File: config.mk
export PLATFORM = ihp-sg13g2
export DESIGN_NAME = vram_arbiter
export DESIGN_NICKNAME = d
export VERILOG_FILES = /design/src/rtl/vram_arbiter.sv
export SDC_FILE = /design/constraint.sdc
export NUM_CORES = 1
export LEC_CHECK = 0
export BUFFER_PORTS_ARGS = -buffer_cell sg13g2_buf_2
export CORE_MARGIN = 20
export CORE_UTILIZATION = 35
export CTS_BUF_LIST = sg13g2_buf_4 sg13g2_buf_8
export CTS_CLUSTER_SIZE = 8
export DETAILED_ROUTE_END_ITERATION = 8
export GPL_TIMING_DRIVEN = 0
export HOLD_SLACK_MARGIN = 0.02
export PLACE_DENSITY = 0.68
export SLEW_MARGIN = 25
export SYNTH_ARGS = -nofsm -noshare
export SYNTH_HDL_FRONTEND = slang
export SYNTH_SLANG_ARGS = --single-unit
File: constraint.sdc
create_clock -name clk -period 2.2 [get_ports clk]
set_input_delay 0.22 -clock clk [delete_from_list [all_inputs] [get_ports clk]]
set_output_delay 0.22 -clock clk [all_outputs]
set_load 0.1 [all_outputs]
File: src/rtl/vram_arbiter.sv
// vram_arbiter: three-state arbiter sharing one single-port pixel RAM between
// the VGA pixel reader and the CPU. VGA has priority, bounded by a starvation
// counter that forces a CPU grant after STARVE_LIMIT consecutive VGA grants
// while the CPU waits. Every grant lasts one cycle with the RAM bus registered.
// Optional feature: define VRAM_ARB_STATS_EN to build the CPU stall counter;
// otherwise stall_count is tied to zero.
module vram_arbiter #(
  parameter int ADDR_W       = 18,
  parameter int DATA_W       = 8,
  parameter int STARVE_LIMIT = 4
) (
  input  logic              clk,
  input  logic              rst,
  input  logic              vga_req,
  input  logic [ADDR_W-1:0] vga_addr,
  output logic [DATA_W-1:0] vga_rdata,
  output logic              vga_rvalid,
  input  logic              cpu_req,
  input  logic              cpu_we,
  input  logic [ADDR_W-1:0] cpu_addr,
  input  logic [DATA_W-1:0] cpu_wdata,
  output logic              cpu_ack,
  output logic [DATA_W-1:0] cpu_rdata,
  output logic [ADDR_W-1:0] mem_addr,
  output logic              mem_we,
  output logic [DATA_W-1:0] mem_wdata,
  input  logic [DATA_W-1:0] mem_rdata,
  output logic [15:0]       stall_count
);

  localparam int SW = (STARVE_LIMIT < 1) ? 1 : $clog2(STARVE_LIMIT + 1);
  localparam logic [SW-1:0] STARVE_MAX = SW'(STARVE_LIMIT);

  typedef enum logic [1:0] {
    IDLE,
    GNT_VGA,
    GNT_CPU
  } state_t;

  state_t            state;
  state_t            state_nxt;
  logic [SW-1:0]     starve_cnt;
  logic [SW-1:0]     starve_nxt;
  logic              cpu_busy;
  logic              starve_hit;
  logic              cpu_wr_ack;
  logic              cpu_rd_ack;
  logic [ADDR_W-1:0] mem_addr_nxt;
  logic              mem_we_nxt;
  logic [DATA_W-1:0] mem_wdata_nxt;
  logic [DATA_W-1:0] vga_rdata_q;
  logic [DATA_W-1:0] cpu_rdata_q;

  assign cpu_ack = cpu_wr_ack | cpu_rd_ack;

  // RAM data arrives in the cycle after the read grant, so read data is passed
  // straight through in the valid/ack cycle and held in a register afterwards.
  assign vga_rdata = vga_rvalid ? mem_rdata : vga_rdata_q;
  assign cpu_rdata = cpu_rd_ack ? mem_rdata : cpu_rdata_q;

  // Next-state selection, starvation tracking and next RAM bus values
  always_comb begin
    // A CPU access is in flight from its grant cycle through its ack cycle;
    // for writes both fall in the same cycle.
    cpu_busy      = (state == GNT_CPU) || cpu_ack;
    starve_hit    = cpu_req && !cpu_busy && (starve_cnt == STARVE_MAX);
    state_nxt     = IDLE;
    starve_nxt    = starve_cnt;
    mem_addr_nxt  = mem_addr;
    mem_we_nxt    = 1'b0;
    mem_wdata_nxt = mem_wdata;

    if (vga_req && !starve_hit) begin
      state_nxt = GNT_VGA;
    end else if (cpu_req && !cpu_busy) begin
      state_nxt = GNT_CPU;
    end

    if (!cpu_req || (state_nxt == GNT_CPU)) begin
      starve_nxt = '0;
    end else if ((state_nxt == GNT_VGA) && (starve_cnt != STARVE_MAX)) begin
      starve_nxt = starve_cnt + SW'(1);
    end

    case (state_nxt)
      GNT_VGA: begin
        mem_addr_nxt = vga_addr;
      end
      GNT_CPU: begin
        mem_addr_nxt = cpu_addr;
        mem_we_nxt   = cpu_we;
        if (cpu_we) begin
          mem_wdata_nxt = cpu_wdata;
        end
      end
      default: begin
      end
    endcase
  end

  // Grant state register
  always_ff @(posedge clk or negedge rst) begin
    if (!rst) begin
      state <= IDLE;
    end else begin
      state <= state_nxt;
    end
  end

  // Registered RAM bus, response strobes and held read data
  always_ff @(posedge clk or negedge rst) begin
    if (!rst) begin
      starve_cnt  <= '0;
      mem_addr    <= '0;
      mem_we      <= 1'b0;
      mem_wdata   <= '0;
      vga_rvalid  <= 1'b0;
      cpu_wr_ack  <= 1'b0;
      cpu_rd_ack  <= 1'b0;
      vga_rdata_q <= '0;
      cpu_rdata_q <= '0;
    end else begin
      starve_cnt <= starve_nxt;
      mem_addr   <= mem_addr_nxt;
      mem_we     <= mem_we_nxt;
      mem_wdata  <= mem_wdata_nxt;
      vga_rvalid <= (state == GNT_VGA);
      cpu_wr_ack <= (state_nxt == GNT_CPU) && cpu_we;
      cpu_rd_ack <= (state == GNT_CPU) && !mem_we;
      if (vga_rvalid) begin
        vga_rdata_q <= mem_rdata;
      end
      if (cpu_rd_ack) begin
        cpu_rdata_q <= mem_rdata;
      end
    end
  end

`ifdef VRAM_ARB_STATS_EN
  logic cpu_wait;

  assign cpu_wait = cpu_req && (state != GNT_CPU) && !cpu_ack;

  // Saturating count of cycles the CPU spends waiting for the RAM
  always_ff @(posedge clk or negedge rst) begin
    if (!rst) begin
      stall_count <= '0;
    end else if (cpu_wait && (stall_count != 16'hFFFF)) begin
      stall_count <= stall_count + 16'd1;
    end
  end
`else
  assign stall_count = '0;
`endif

endmodule

== After elaboration in Yosys (flattened, before gate mapping) ==
Cells that the tools add are included.
Word-level totals
  latch bits: 0
  input bits: 57
  bits in registers: 51
  word-level logic and storage cells: 41
  memories kept: 0
  ROM bits: 0
  bits in writable memories: 0
  output and inout bits: 61
Cells by class
  add/subtract/negate cells: 1
  divide/modulo/power cells: 0
  eq/ne operators: 6
  reduce and logical (&&, ||, !) cells: 15
  order comparisons: 0
  multiplexer cells: 8
  bitwise operators: 1
  multipliers: 0
  shift-type cells: 0
Operator list (count)
  $pmux 18 s2: 1
  $mux 8: 2
  $logic_and 1x1->1: 6
  $mux 3: 2
  $eq 2x1->1 const B: 2
  $eq 2x2->1 const B: 2
  $logic_not 1->1: 4
  $mux 2: 2
  $reduce_bool 2->1: 2
  $add 3x1->3 const B: 1
  $eq 3x3->1 const B: 1
  $ne 3x3->1 const B: 1
  $logic_or 1x1->1: 2
  $reduce_and 2->1: 1
  $mux 1: 1
  $or 1x1->1: 1

== Longest topological paths before layout ==
Gate-level depths: netlist (run 1).
  depth after elaboration: 12
  depth in mapped cells: 7
  depth with buffers taken out: 4

== Least setup slack after synthesis (run 1) ==
No wires, ideal clock.
  path kind: flip-flop to flip-flop
  start: reg vga_rvalid
  end: reg vga_rdata_q[0]
  data required time: 1.954 ns
  path buffers: 1
  clock period less this slack: 1.367 ns
  stages on the path, launching flop included: 3
  arrival: 1.121 ns
  slack: 0.833 ns
  setup time: 0.246 ns
  cell sequence: dfrbpq_1 > buf_1 > mux2_1
Between the ends
  cells in the longest elaborated chain, start to end: 1
RTL lines
  start, declared: RTL line 17  | output logic vga_rvalid,
  start signal, assigned: RTL line 127  | vga_rvalid <= (state == GNT_VGA);
  $mux 8
  named net vga_rdata[0]: RTL line 16  | output logic [DATA_W-1:0] vga_rdata,
  end signal, assigned: RTL line 131  | vga_rdata_q <= mem_rdata;
  end, declared: RTL line 51  | logic [DATA_W-1:0] vga_rdata_q;
The timed path passes the listed nets, and every way through them passes these cells.
A chain may end at the register's enable or synchronous reset.

== Worst setup path after layout (run 1) ==
  start: reg cpu_rd_ack
  end: reg mem_addr[1]
Between the ends
  cells in the longest elaborated chain, start to end: 10
  elaborated cells on any way between the ends: 13
  classes of those cells: eq/ne: 2; mux: 3; bitwise: 1; reduce/logical: 7
RTL lines
  start, declared: RTL line 47  | logic cpu_rd_ack;
  start signal, assigned: RTL line 129  | cpu_rd_ack <= (state == GNT_CPU) && !mem_we;
  $or 1x1->1 *: RTL line 54  | assign cpu_ack = cpu_wr_ack | cpu_rd_ack;
  $logic_or 1x1->1 *: RTL line 65  | cpu_busy = (state == GNT_CPU) || cpu_ack;
  $logic_not 1->1 *: RTL line 66, 75
  $logic_and 1x1->1 *: RTL line 66, 75
  $logic_and 1x1->1: RTL line 66  | starve_hit = cpu_req && !cpu_busy && (starve_cnt == STARVE_MAX);
  $logic_not 1->1: RTL line 73  | if (vga_req && !starve_hit) begin
  $logic_and 1x1->1: RTL line 73
  $mux 2 *: RTL line 73
  $eq 2x2->1 or $eq 2x1->1 (tied branches): RTL line 85  | case (state_nxt)
  $pmux 18 s2 or $reduce_bool 2->1 (tied branches)
  end signal, assigned: RTL line 124  | mem_addr <= mem_addr_nxt;
  end, declared: RTL line 24  | output logic [ADDR_W-1:0] mem_addr,
Every way passes the cells marked *; elsewhere a longest branch is shown, timed or not.

==> out/metrics.yaml, run 1 <==
run_status:
  status: "complete, no violations"
critical_path:
  crit_required_ns: 2.29
  reg2reg_from: "cpu_rd_ack$_DFF_PN0_"
  critical_path.endpoint_type: "flop"
  crit_type: "flop to flop"
  ff2ff_path_depth: 10
  cp-start-kind: "flop"
  r2r_slack_ns: 0.47
  critPathArrivalTime_ns: 1.83
  r2r_end: "mem_addr[1]$_DFFE_PN0P_"
  path_max_fanout: 8
  crit_path_start: "cpu_rd_ack$_DFF_PN0_"
placement:
  place_congestion: 0.561
  port_buffers: 100
  dpl-instance-area_um2: 5630
  post-dp-hpwl_um: 9150
  place_ws_ns: 0.478
clock_tree:
  cts.sinks: 50
  clk_pin_slew_ns: 0.05
  clkLatencyLatePin_ns: 0.23
  cts_tree: "built"
  cts_htree_levels: 3
  cts_resized: 0
  post_cts.repair.setup_buffers: 0
  cts_buffers: 9
  clock_path_buffers: 2
  cts_root_buf: "buf_4"
  cts_hold_buf: 0
grt:
  antenna_found_initial: 0
  grt_pass1_wl_um: 17100
  grt_max_degree: 9
  grt-ovfl-total: 0
  grt_use_total: 0.0659
  grt_pass1_vias: 2401
yosys:
  ys.flop_type: "dfrbpq_1"
  syn_area_um2: 4440
  synth.avg_cell_area_um2: 19.0
  synth_cell_types: 25
  yosys_warnings: 1
  synth_cells: 234
  synth_seq_area_share: 0.551
  yosys_register_bits: 50
timing:
  fin_skew_ns: 0.00507
  worst_pin_slew_ns: 0.260
  fin_setup_tns_ns: 0
  grt_setup_unrepaired: "false"
  hold_viol_final: 0
  layout_worst_path_cycle_share: 0.788
  drv_fanout: 0
  fin_ws_ns: 0.467
  report.final.slew_viol_count: 0
  fin_crit_ns: 1.73
  fmaxAchievable_mhz: 577
  setup_violations: 0
  slew_headroom: 0.896
routing:
  routed-via-count: 2206
  routed_wl_um: 11100
  vias_per_cell: 5.69
  avgRoutedWirePerCell_um: 28.7
  drt_iter0_drc: 82
  drc: 0
  firstDrtPassIters: 4
  postRouteAntennaNets: 0
min_path:
  worstHoldPathCells: 2
  hold_path_end: "mem_wdata[1]$_DFFE_PN0P_"
  hold_class: "input pin to flop"
  min_from: "cpu_wdata[1]"
floorplanning:
  dieHeight_um: 153
  chipWidth_um: 153
  start_util: 0.361
  io_pins: 118
  die-area_um2: 23300
  core_area_um2: 12300
  row_count: 29
  n_tap_cell: 0
power:
  peakVddDrop_mv: 3.34
  p_leak_nw: 436
  powerDensity_nw_per_um2: 450
final_layout:
  fin_area_um2: 5800
  drive_above_1_share: 0.335
  nFillCells: 750
  nets: 441
  layout_commonest_cell: "buf_2"
  synthToLayoutAreaGrowth_pct: 30.5
  most-common-layout-cells: "buf_2 (103), nor3_1 (54), dfrbpq_1 (50)"
  n_antenna_cell: 0
job:
  drv_cap: 0
-- cell usage after synthesis, drive strengths merged, types with 2 or more instances --
cell type  number  area, um2
nor2b           5       45.4
nor4           18        294
buf            34        321
nor2           24        178
inv             4       21.8
nand3           2       18.1
nor3           54        490
o21ai           2       18.1
a22oi           3       32.5
nand4           2       21.8
nand2           3       21.8
dfrbpq         50       2450
nand2b          3       27.2
mux2           24        435
-- layout make-up --
type / instances / area, um2 / share of cell area
sequential: 50 / 2450 / 0.423
multi-input combinational: 145 / 1640 / 0.283
timing repair buffer: 124 / 1080 / 0.187
buffer: 34 / 321 / 0.0554
clock buffer: 9 / 131 / 0.0225
tie: 16 / 116 / 0.0200
clock inverter: 6 / 32.7 / 0.00564
inverter: 4 / 21.8 / 0.00376
-- worst max path at each step --
stage | end
after global placement | mem_addr[17]$_DFFE_PN0P_
after floorplan | vga_rdata_q[0]$_DFF_PN0_
after global routing | mem_addr[16]$_DFFE_PN0P_
after CTS | mem_addr[16]$_DFFE_PN0P_
final | mem_addr[1]$_DFFE_PN0P_
after detailed placement | mem_addr[16]$_DFFE_PN0P_
-- sequential cells by signal, indices dropped and copies added (netlist names) --
name and cells:
cpu_rd_ack 1, state 2, starve_cnt 3, cpu_wr_ack 1, vga_rdata_q 8, mem_addr 18, cpu_rdata_q 8, mem_wdata 8
vga_rvalid 1
-- per-layer routing --
| layer | wire (um) | up-vias | track usage |
|---|---|---|---|
| Metal4 | 415 | 0 | 0.000196 |
| Metal5 | 0 | - | 0 |
| Metal2 | 5530 | 1004 | 0.159 |
| Metal3 | 5210 | 66 | 0.110 |
| Metal1 | - | 1136 | - |
-- critical path, cell delays in order, from the launching register on --
cell and delay (ns):
dfrbpq_1 0.19, buf_8 0.07, buf_1 0.19, nor2_2 0.17, and3_2 0.18, buf_4 0.10
buf_1 0.18, buf_4 0.16, buf_1 0.18, nor3_1 0.09, nor4_2 0.10
-- kinds of logic (layout without fill, tap and decap cells) --
family / after synthesis / in the layout / share of synthesized area
and+or+nand+nor: 115 / 115 / 0.257
DFF: 50 / 50 / 0.551
buffers and inverters: 38 / 177 / 0.0772
muxes: 24 / 24 / 0.0980
AOI/OAI and AO/OA: 5 / 5 / 0.0114
other: 1 / 16 / 0.00163
xor gates and xnor gates: 1 / 1 / 0.00327
-- per-stage QoR --
step	cells	hold WS, ns	utilization	total power [mW]
global placement	349	0.234	0.443	2.25
global route	388	0.160	0.471	2.70
CTS	388	0.172	0.471	2.63
floorplan	249	0.228	-	2.07
finish	388	0.183	0.471	2.61
detailed placement	373	0.239	0.457	2.27
-- where the power goes --
part / switching, mW / internal (mW)
clock network: 0.203 / 0.159
logic: 0.650 / 0.190
registers: 0.0330 / 1.37
total: 0.886 / 1.72
Note: power is estimated with default switching activity, not from simulation.
==> run 2, diff against run 1 <==
PLACE_DENSITY = 0.71   (was 0.68)
clock period = 1.5 ns   (was 2.2 ns; I/O delays follow)
==> run 2 against run 1 <==
Largest cell class unchanged. Sequential share of layout area fell by 0.42 points. Core utilization rose by 0.47 points. Highest routed layer unchanged. Critical path type unchanged. Fmax rose by 24%. Critical endpoint is now mem_addr[14]$_DFFE_PN0P_. Critical path depth did not move.
==> out/metrics.yaml, run 2 (synthesis gave the netlist of run 1 again) <==
run_status:
  status: "complete, no violations"
floorplanning:
  io_pins: 118  # unchanged
  start_util: 0.361  # unchanged
  chipWidth_um: 153  # unchanged
  n_tap_cell: 0  # unchanged
  die-area_um2: 23300  # unchanged
  dieHeight_um: 153  # unchanged
  core_area_um2: 12300  # unchanged
  row_count: 29  # unchanged
placement:
  port_buffers: 100  # unchanged
  place_congestion: 0.561  # about the same
  post-dp-hpwl_um: 9310  # +1.7%
routing:
  avgRoutedWirePerCell_um: 29.1  # +1.2%
  firstDrtPassIters: 4  # unchanged
  routed-via-count: 2212  # +0.27%
  vias_per_cell: 5.67  # -0.24%
  metal2_length_um: 5280  # -4.4%
  routed_wl_um: 11300  # +1.7%
  wl_metal3_um: 5550  # +6.5%
  postRouteAntennaNets: 0  # unchanged
  wl_metal4_um: 515  # +24%
  drt_iter0_drc: 89  # +8.5%
  drc: 0  # unchanged
clock_tree:
  cts_root_buf: "buf_4"
  clock_path_buffers: 2  # unchanged
  clkLatencyLatePin_ns: 0.23  # about the same
  cts_tree: "built"
  cts.sinks: 50  # unchanged
  cts_hold_buf: 0  # unchanged
  clk_pin_slew_ns: 0.05  # about the same
  cts_htree_levels: 3  # unchanged
  cts_buffers: 9  # unchanged
timing:
  grt_setup_unrepaired: "false"
  fin_hold_ws_ns: 0.109  # -0.0735 ns
  fmaxAchievable_mhz: 716  # +24%
  report.final.slew_viol_count: 0  # unchanged
  worst_pin_slew_ns: 0.244  # -0.0156 ns
  slew_headroom: 0.903  # +0.00622
  layout_worst_path_cycle_share: 0.931  # +0.143
  fin_skew_ns: 0.00804  # +0.00297 ns
  fin_crit_ns: 1.40  # -0.337 ns
  drv_fanout: 0  # unchanged
  setup_violations: 0  # unchanged
  hold_viol_final: 0  # unchanged
power:
  totalPowerFinal_mw: 3.84  # +47%
  powerDensity_nw_per_um2: 656  # +46%
  pwr-share-comb: 0.324  # +0.002
  swShare: 0.341  # +0.000977
  p_seq_frac: 0.537  # -0.002
  power.switching_mw: 1.31  # +48%
  p_int_mw: 2.53  # +47%
  peakVddDrop_mv: 7.78  # +130%
  clockPowerShare: 0.139  # about the same
  p_leak_nw: 435  # -0.24%
critical_path:
  path_max_fanout: 8  # unchanged
  cp_cell_sequence: "buf_8 > buf_4 > nor2_2 > nand3_1 > buf_2 > buf_2 > buf_4 > buf_2 > nor3_1 > nor4_2"
  slowest_stage: "dfrbpq_1"
  critical_path.endpoint_type: "flop"
  crit_type: "flop to flop"
  crit_required_ns: 1.62  # -0.67 ns
  crit_top_cell: "buf_2"
  cp-start-kind: "flop"
  critPathArrivalTime_ns: 1.51  # -0.32 ns
  ff2ff_path_depth: 10  # unchanged
  max_stage_delay_ns: 0.19  # about the same
final_layout:
  nets: 443  # +0.45%
  post-route-util: 0.475  # +0.00472
  layout_commonest_cell: "buf_2"
  largest_reg_flops: 18  # unchanged
  drive_above_1_share: 0.356  # +0.0214
  synthToLayoutAreaGrowth_pct: 31.8
  largest_register: "mem_addr"
  nFillCells: 739  # -1.5%
  n_antenna_cell: 0  # unchanged
  most-common-layout-cells: "buf_2 (107), nor3_1 (54), dfrbpq_1 (50)"
min_path:
  worstHoldPathCells: 3  # +1
  hold_class: "input pin to flop"
grt:
  grt_pass1_wl_um: 17000  # -0.37%
  grt_pass1_vias: 2401  # unchanged
  antenna_found_initial: 0  # unchanged
  grt_max_degree: 9  # unchanged
  grt_use_total: 0.0662  # +0.000297
  grt-ovfl-total: 0  # unchanged
job:
  drv_cap: 0  # unchanged
## run 2: changes by cell type in the layout (fill, tap and decap cells not counted), sizes merged
cell and delta:
buf +2
## run 2: per-stage QoR
stage	setup WS, ns	cells	area [um2]	TNS [ns]
2_1_floorplan	0.133	249	4550	0
3_3_place_gp	0.396	349	5460	0
3_5_place_dp	-0.251	373	5630	-2.25
4_1_cts	0.00274	390	5830	0
5_1_grt	0.0131	390	5850	0
6_report	0.104	390	5850	0
## run 2: critical path: cells and delay by family, from the launching register on
family,cells,cell delay [ns]
and+or+nand+nor,4,0.45
buffers and inverters,6,0.63
DFF,1,0.19
## run 2: metal layers
| layer | track usage | vias to the layer above | part of all wire |
|---|---|---|---|
| Metal1 | - | 1146 | - |
| Metal2 | 0.154 | 984 | 0.47 |
| Metal3 | 0.113 | 82 | 0.49 |
| Metal4 | 0.00235 | 0 | 0.045 |
| Metal5 | 0 | - | 0 |
## run 2: repair_timing
item / CTS / global route
setup endpoints to repair: 13 / 9
hold endpoints to repair: 0 / 0
resized for setup: 9 / 5
setup buffers: 2 / 0
pin swaps: 1 / 1
## run 2: worst paths after layout
kind | startpoint | endpoint | slack (ns)
setup / recovery | cpu_rd_ack$_DFF_PN0_ | mem_addr[14]$_DFFE_PN0P_ | 0.10
hold / removal | cpu_addr[10] | mem_addr[10]$_DFFE_PN0P_ | 0.11
setup reg to reg | cpu_rd_ack$_DFF_PN0_ | mem_addr[14]$_DFFE_PN0P_ | 0.10
hold reg to reg | state[1]$_DFF_PN0_ | vga_rvalid$_DFF_PN0_ | 0.26
max in group asynchronous | rst | mem_addr[9]$_DFFE_PN0P_ | 0.70
min in group asynchronous | rst | starve_cnt[2]$_DFFE_PN0P_ | 0.26
## run 2: final cells by class
type	instances	area, um2	area share
plain buffers	34	321	0.0549
inverters	4	21.8	0.00372
tie cells	16	116	0.0198
multi-input cells	145	1640	0.281
flip-flops and latches	50	2450	0.418
clock inverters	6	32.7	0.00558
repair buffers	126	1140	0.195
clock buffers	9	131	0.0223
## run 2: power by group through the flow
stage               Combinational (mW)  Clock (mW)  Sequential (mW)
global route                      1.30       0.595             2.07
finish                            1.24       0.534             2.06
global placement                  1.22           0             2.08
CTS                               1.25       0.551             2.06
floorplan                        0.584           0             2.45
detailed placement                1.24           0             2.09
==> run 3, diff against run 2 <==
CTS_CLUSTER_DIAMETER = 60   (was default)
PLACE_DENSITY = 0.68   (was 0.71)
clock period = 1.47 ns   (was 1.5 ns; I/O delays follow)
==> run 3 against run 2 <==
Clock skew shrank 0.0023 ns. First-iteration DRC count decreased by 11%. Total power increased by 2.1%. Setup slack worse by 0.012 ns. Cell count increased by 1.8%. Non-clock buffer count is 7 higher. Routed wire length is 0.19% lower. Core utilization is 0.53 points higher.
==> out/metrics.yaml, run 3 (synthesis gave the netlist of run 1 again) <==
run_status:
  status: "complete, no violations"
timing:
  worst_pin_slew_ns: 0.260  # +0.0154 ns
  fin_ws_ns: 0.0922  # -0.0120 ns
  hold_viol_final: 0  # unchanged
  fmaxAchievable_mhz: 726  # +1.3%
  fin_hold_ws_ns: 0.111  # +0.00193 ns
  grt_setup_unrepaired: "false"
  slew_headroom: 0.896  # -0.00613
  fin_skew_ns: 0.00577  # -0.00226 ns
  drv_fanout: 0  # unchanged
  layout_worst_path_cycle_share: 0.937  # +0.00672
  fin_setup_tns_ns: 0  # unchanged
  report.final.slew_viol_count: 0  # unchanged
  fin_crit_ns: 1.38  # -0.0180 ns
  setup_violations: 0  # unchanged
routing:
  postRouteAntennaNets: 0  # unchanged
  routed-via-count: 2235  # +1.0%
  firstDrtPassIters: 4  # unchanged
  routed_wl_um: 11300  # -0.19%
  drt_iter0_drc: 79  # -11%
  drc: 0  # unchanged
  avgRoutedWirePerCell_um: 28.5  # -2.0%
  vias_per_cell: 5.63  # -0.74%
final_layout:
  drive_above_1_share: 0.348  # -0.00880
  largest_reg_flops: 18  # unchanged
  layout_commonest_cell: "buf_2"
  most-common-layout-cells: "buf_2 (103), nor3_1 (54), dfrbpq_1 (50)"
  post-route-util: 0.481  # +0.00531
  largest_register: "mem_addr"
  nets: 450  # +1.6%
  synthToLayoutAreaGrowth_pct: 33.3
  n_antenna_cell: 0  # unchanged
min_path:
  worstHoldPathCells: 2  # -1
  min_from: "cpu_wdata[1]"
  hold_path_end: "mem_wdata[1]$_DFFE_PN0P_"
  hold_class: "input pin to flop"
grt:
  grt_use_total: 0.0667  # +0.000509
  grt-ovfl-total: 0  # unchanged
  grt_pass1_wl_um: 17300  # +1.7%
  antenna_found_initial: 0  # unchanged
  grt_max_degree: 9  # unchanged
  grt_pass1_vias: 2422  # +0.87%
critical_path:
  r2r_slack_ns: 0.09  # about the same
  crit_path_start: "cpu_rd_ack$_DFF_PN0_"
  crit_required_ns: 1.56  # -0.06 ns
  reg2reg_from: "cpu_rd_ack$_DFF_PN0_"
  ff2ff_path_depth: 10  # unchanged
  critPathArrivalTime_ns: 1.47  # -0.04 ns
  crit_type: "flop to flop"
  cp-start-kind: "flop"
  path_max_fanout: 8  # unchanged
  critical_path.endpoint_type: "flop"
  r2r_end: "mem_addr[1]$_DFFE_PN0P_"
power:
  clockPowerShare: 0.138  # about the same
  peakVddDrop_mv: 5.49  # -29%
  p_int_mw: 2.59  # +2.3%
  pwr-share-comb: 0.325  # about the same
  totalPowerFinal_mw: 3.92  # +2.1%
  p_leak_nw: 430  # -1.0%
  powerDensity_nw_per_um2: 663  # +0.99%
  p_seq_frac: 0.537  # about the same
  power.switching_mw: 1.33  # +1.7%
  swShare: 0.339  # -0.00132
clock_tree:
  cts_root_buf: "buf_4"
  clock_path_buffers: 2  # unchanged
  cts_tree: "built"
  cts_hold_buf: 0  # unchanged
  clkLatencyLatePin_ns: 0.23  # about the same
  clk_pin_slew_ns: 0.05  # about the same
  cts_htree_levels: 3  # unchanged
  cts.sinks: 50  # unchanged
  cts_buffers: 9  # unchanged
floorplanning:
  core_area_um2: 12300  # unchanged
  dieHeight_um: 153  # unchanged
  n_tap_cell: 0  # unchanged
  die-area_um2: 23300  # unchanged
  start_util: 0.361  # unchanged
  row_count: 29  # unchanged
  chipWidth_um: 153  # unchanged
  io_pins: 118  # unchanged
placement:
  place_ws_ns: -0.252  # -0.00132 ns
  place_congestion: 0.561  # about the same
  port_buffers: 100  # unchanged
  post-dp-hpwl_um: 9150  # -1.7%
job:
  drv_cap: 0  # unchanged
run 3: worst max path at each step:
| stage | end | slack (ns) |
|---|---|---|
| finish | mem_addr[1]$_DFFE_PN0P_ | 0.09 |
| global route | mem_addr[9]$_DFFE_PN0P_ | 0.02 |
| CTS | mem_addr[16]$_DFFE_PN0P_ | 0.04 |
| detailed placement | mem_addr[16]$_DFFE_PN0P_ | -0.25 |
| global placement | mem_addr[15]$_DFFE_PN0P_ | 0.37 |
| floorplan | vga_rdata_q[0]$_DFF_PN0_ | 0.10 |
run 3: stage by stage:
stage               cells  instance area [um2]
detailed placement    373                 5630
floorplan             249                 4550
finish                397                 5920
global route          397                 5920
CTS                   395                 5860
global placement      349                 5460
run 3: layout make-up:
class / count / area, um2
clock buffers: 9 / 131
plain buffers: 34 / 321
repair buffers: 133 / 1200
flip-flops and latches: 50 / 2450
clock inverters: 6 / 32.7
multi-input cells: 145 / 1640
inverters: 4 / 21.8
fillers: 743 / 6390
tie cells: 16 / 116
run 3: worst max-delay path, cell delays in order, from the launching register on:
cell and delay (ns):
dfrbpq_1 0.19, buf_8 0.07, buf_4 0.10, nor2_2 0.12, and3_2 0.17, buf_4 0.10, buf_4 0.12, buf_4 0.10
buf_4 0.11, nor3_1 0.05, nor4_2 0.10
run 3: timing repair:
item,CTS,global route
gates cloned,0,0
setup endpoints to repair,12,10
resized for setup,6,10
pin swaps,1,1
setup buffers,7,2
run 3: power by group through the flow:
stage | sequential [mW] | clock [mW] | combinational (mW)
2_1_floorplan | 2.50 | 0 | 0.596
3_3_place_gp | 2.12 | 0 | 1.24
3_5_place_dp | 2.13 | 0 | 1.27
4_1_cts | 2.11 | 0.564 | 1.28
5_1_grt | 2.12 | 0.611 | 1.33
6_report | 2.10 | 0.542 | 1.28
run 3: metal layers:
| metal | GRT usage | wire length (um) | up-vias |
|---|---|---|---|
| Metal4 | 0.000196 | 320 | 0 |
| Metal2 | 0.162 | 5750 | 1024 |
| Metal3 | 0.111 | 5250 | 57 |
| Metal1 | - | - | 1154 |
| Metal5 | 0 | 0 | - |
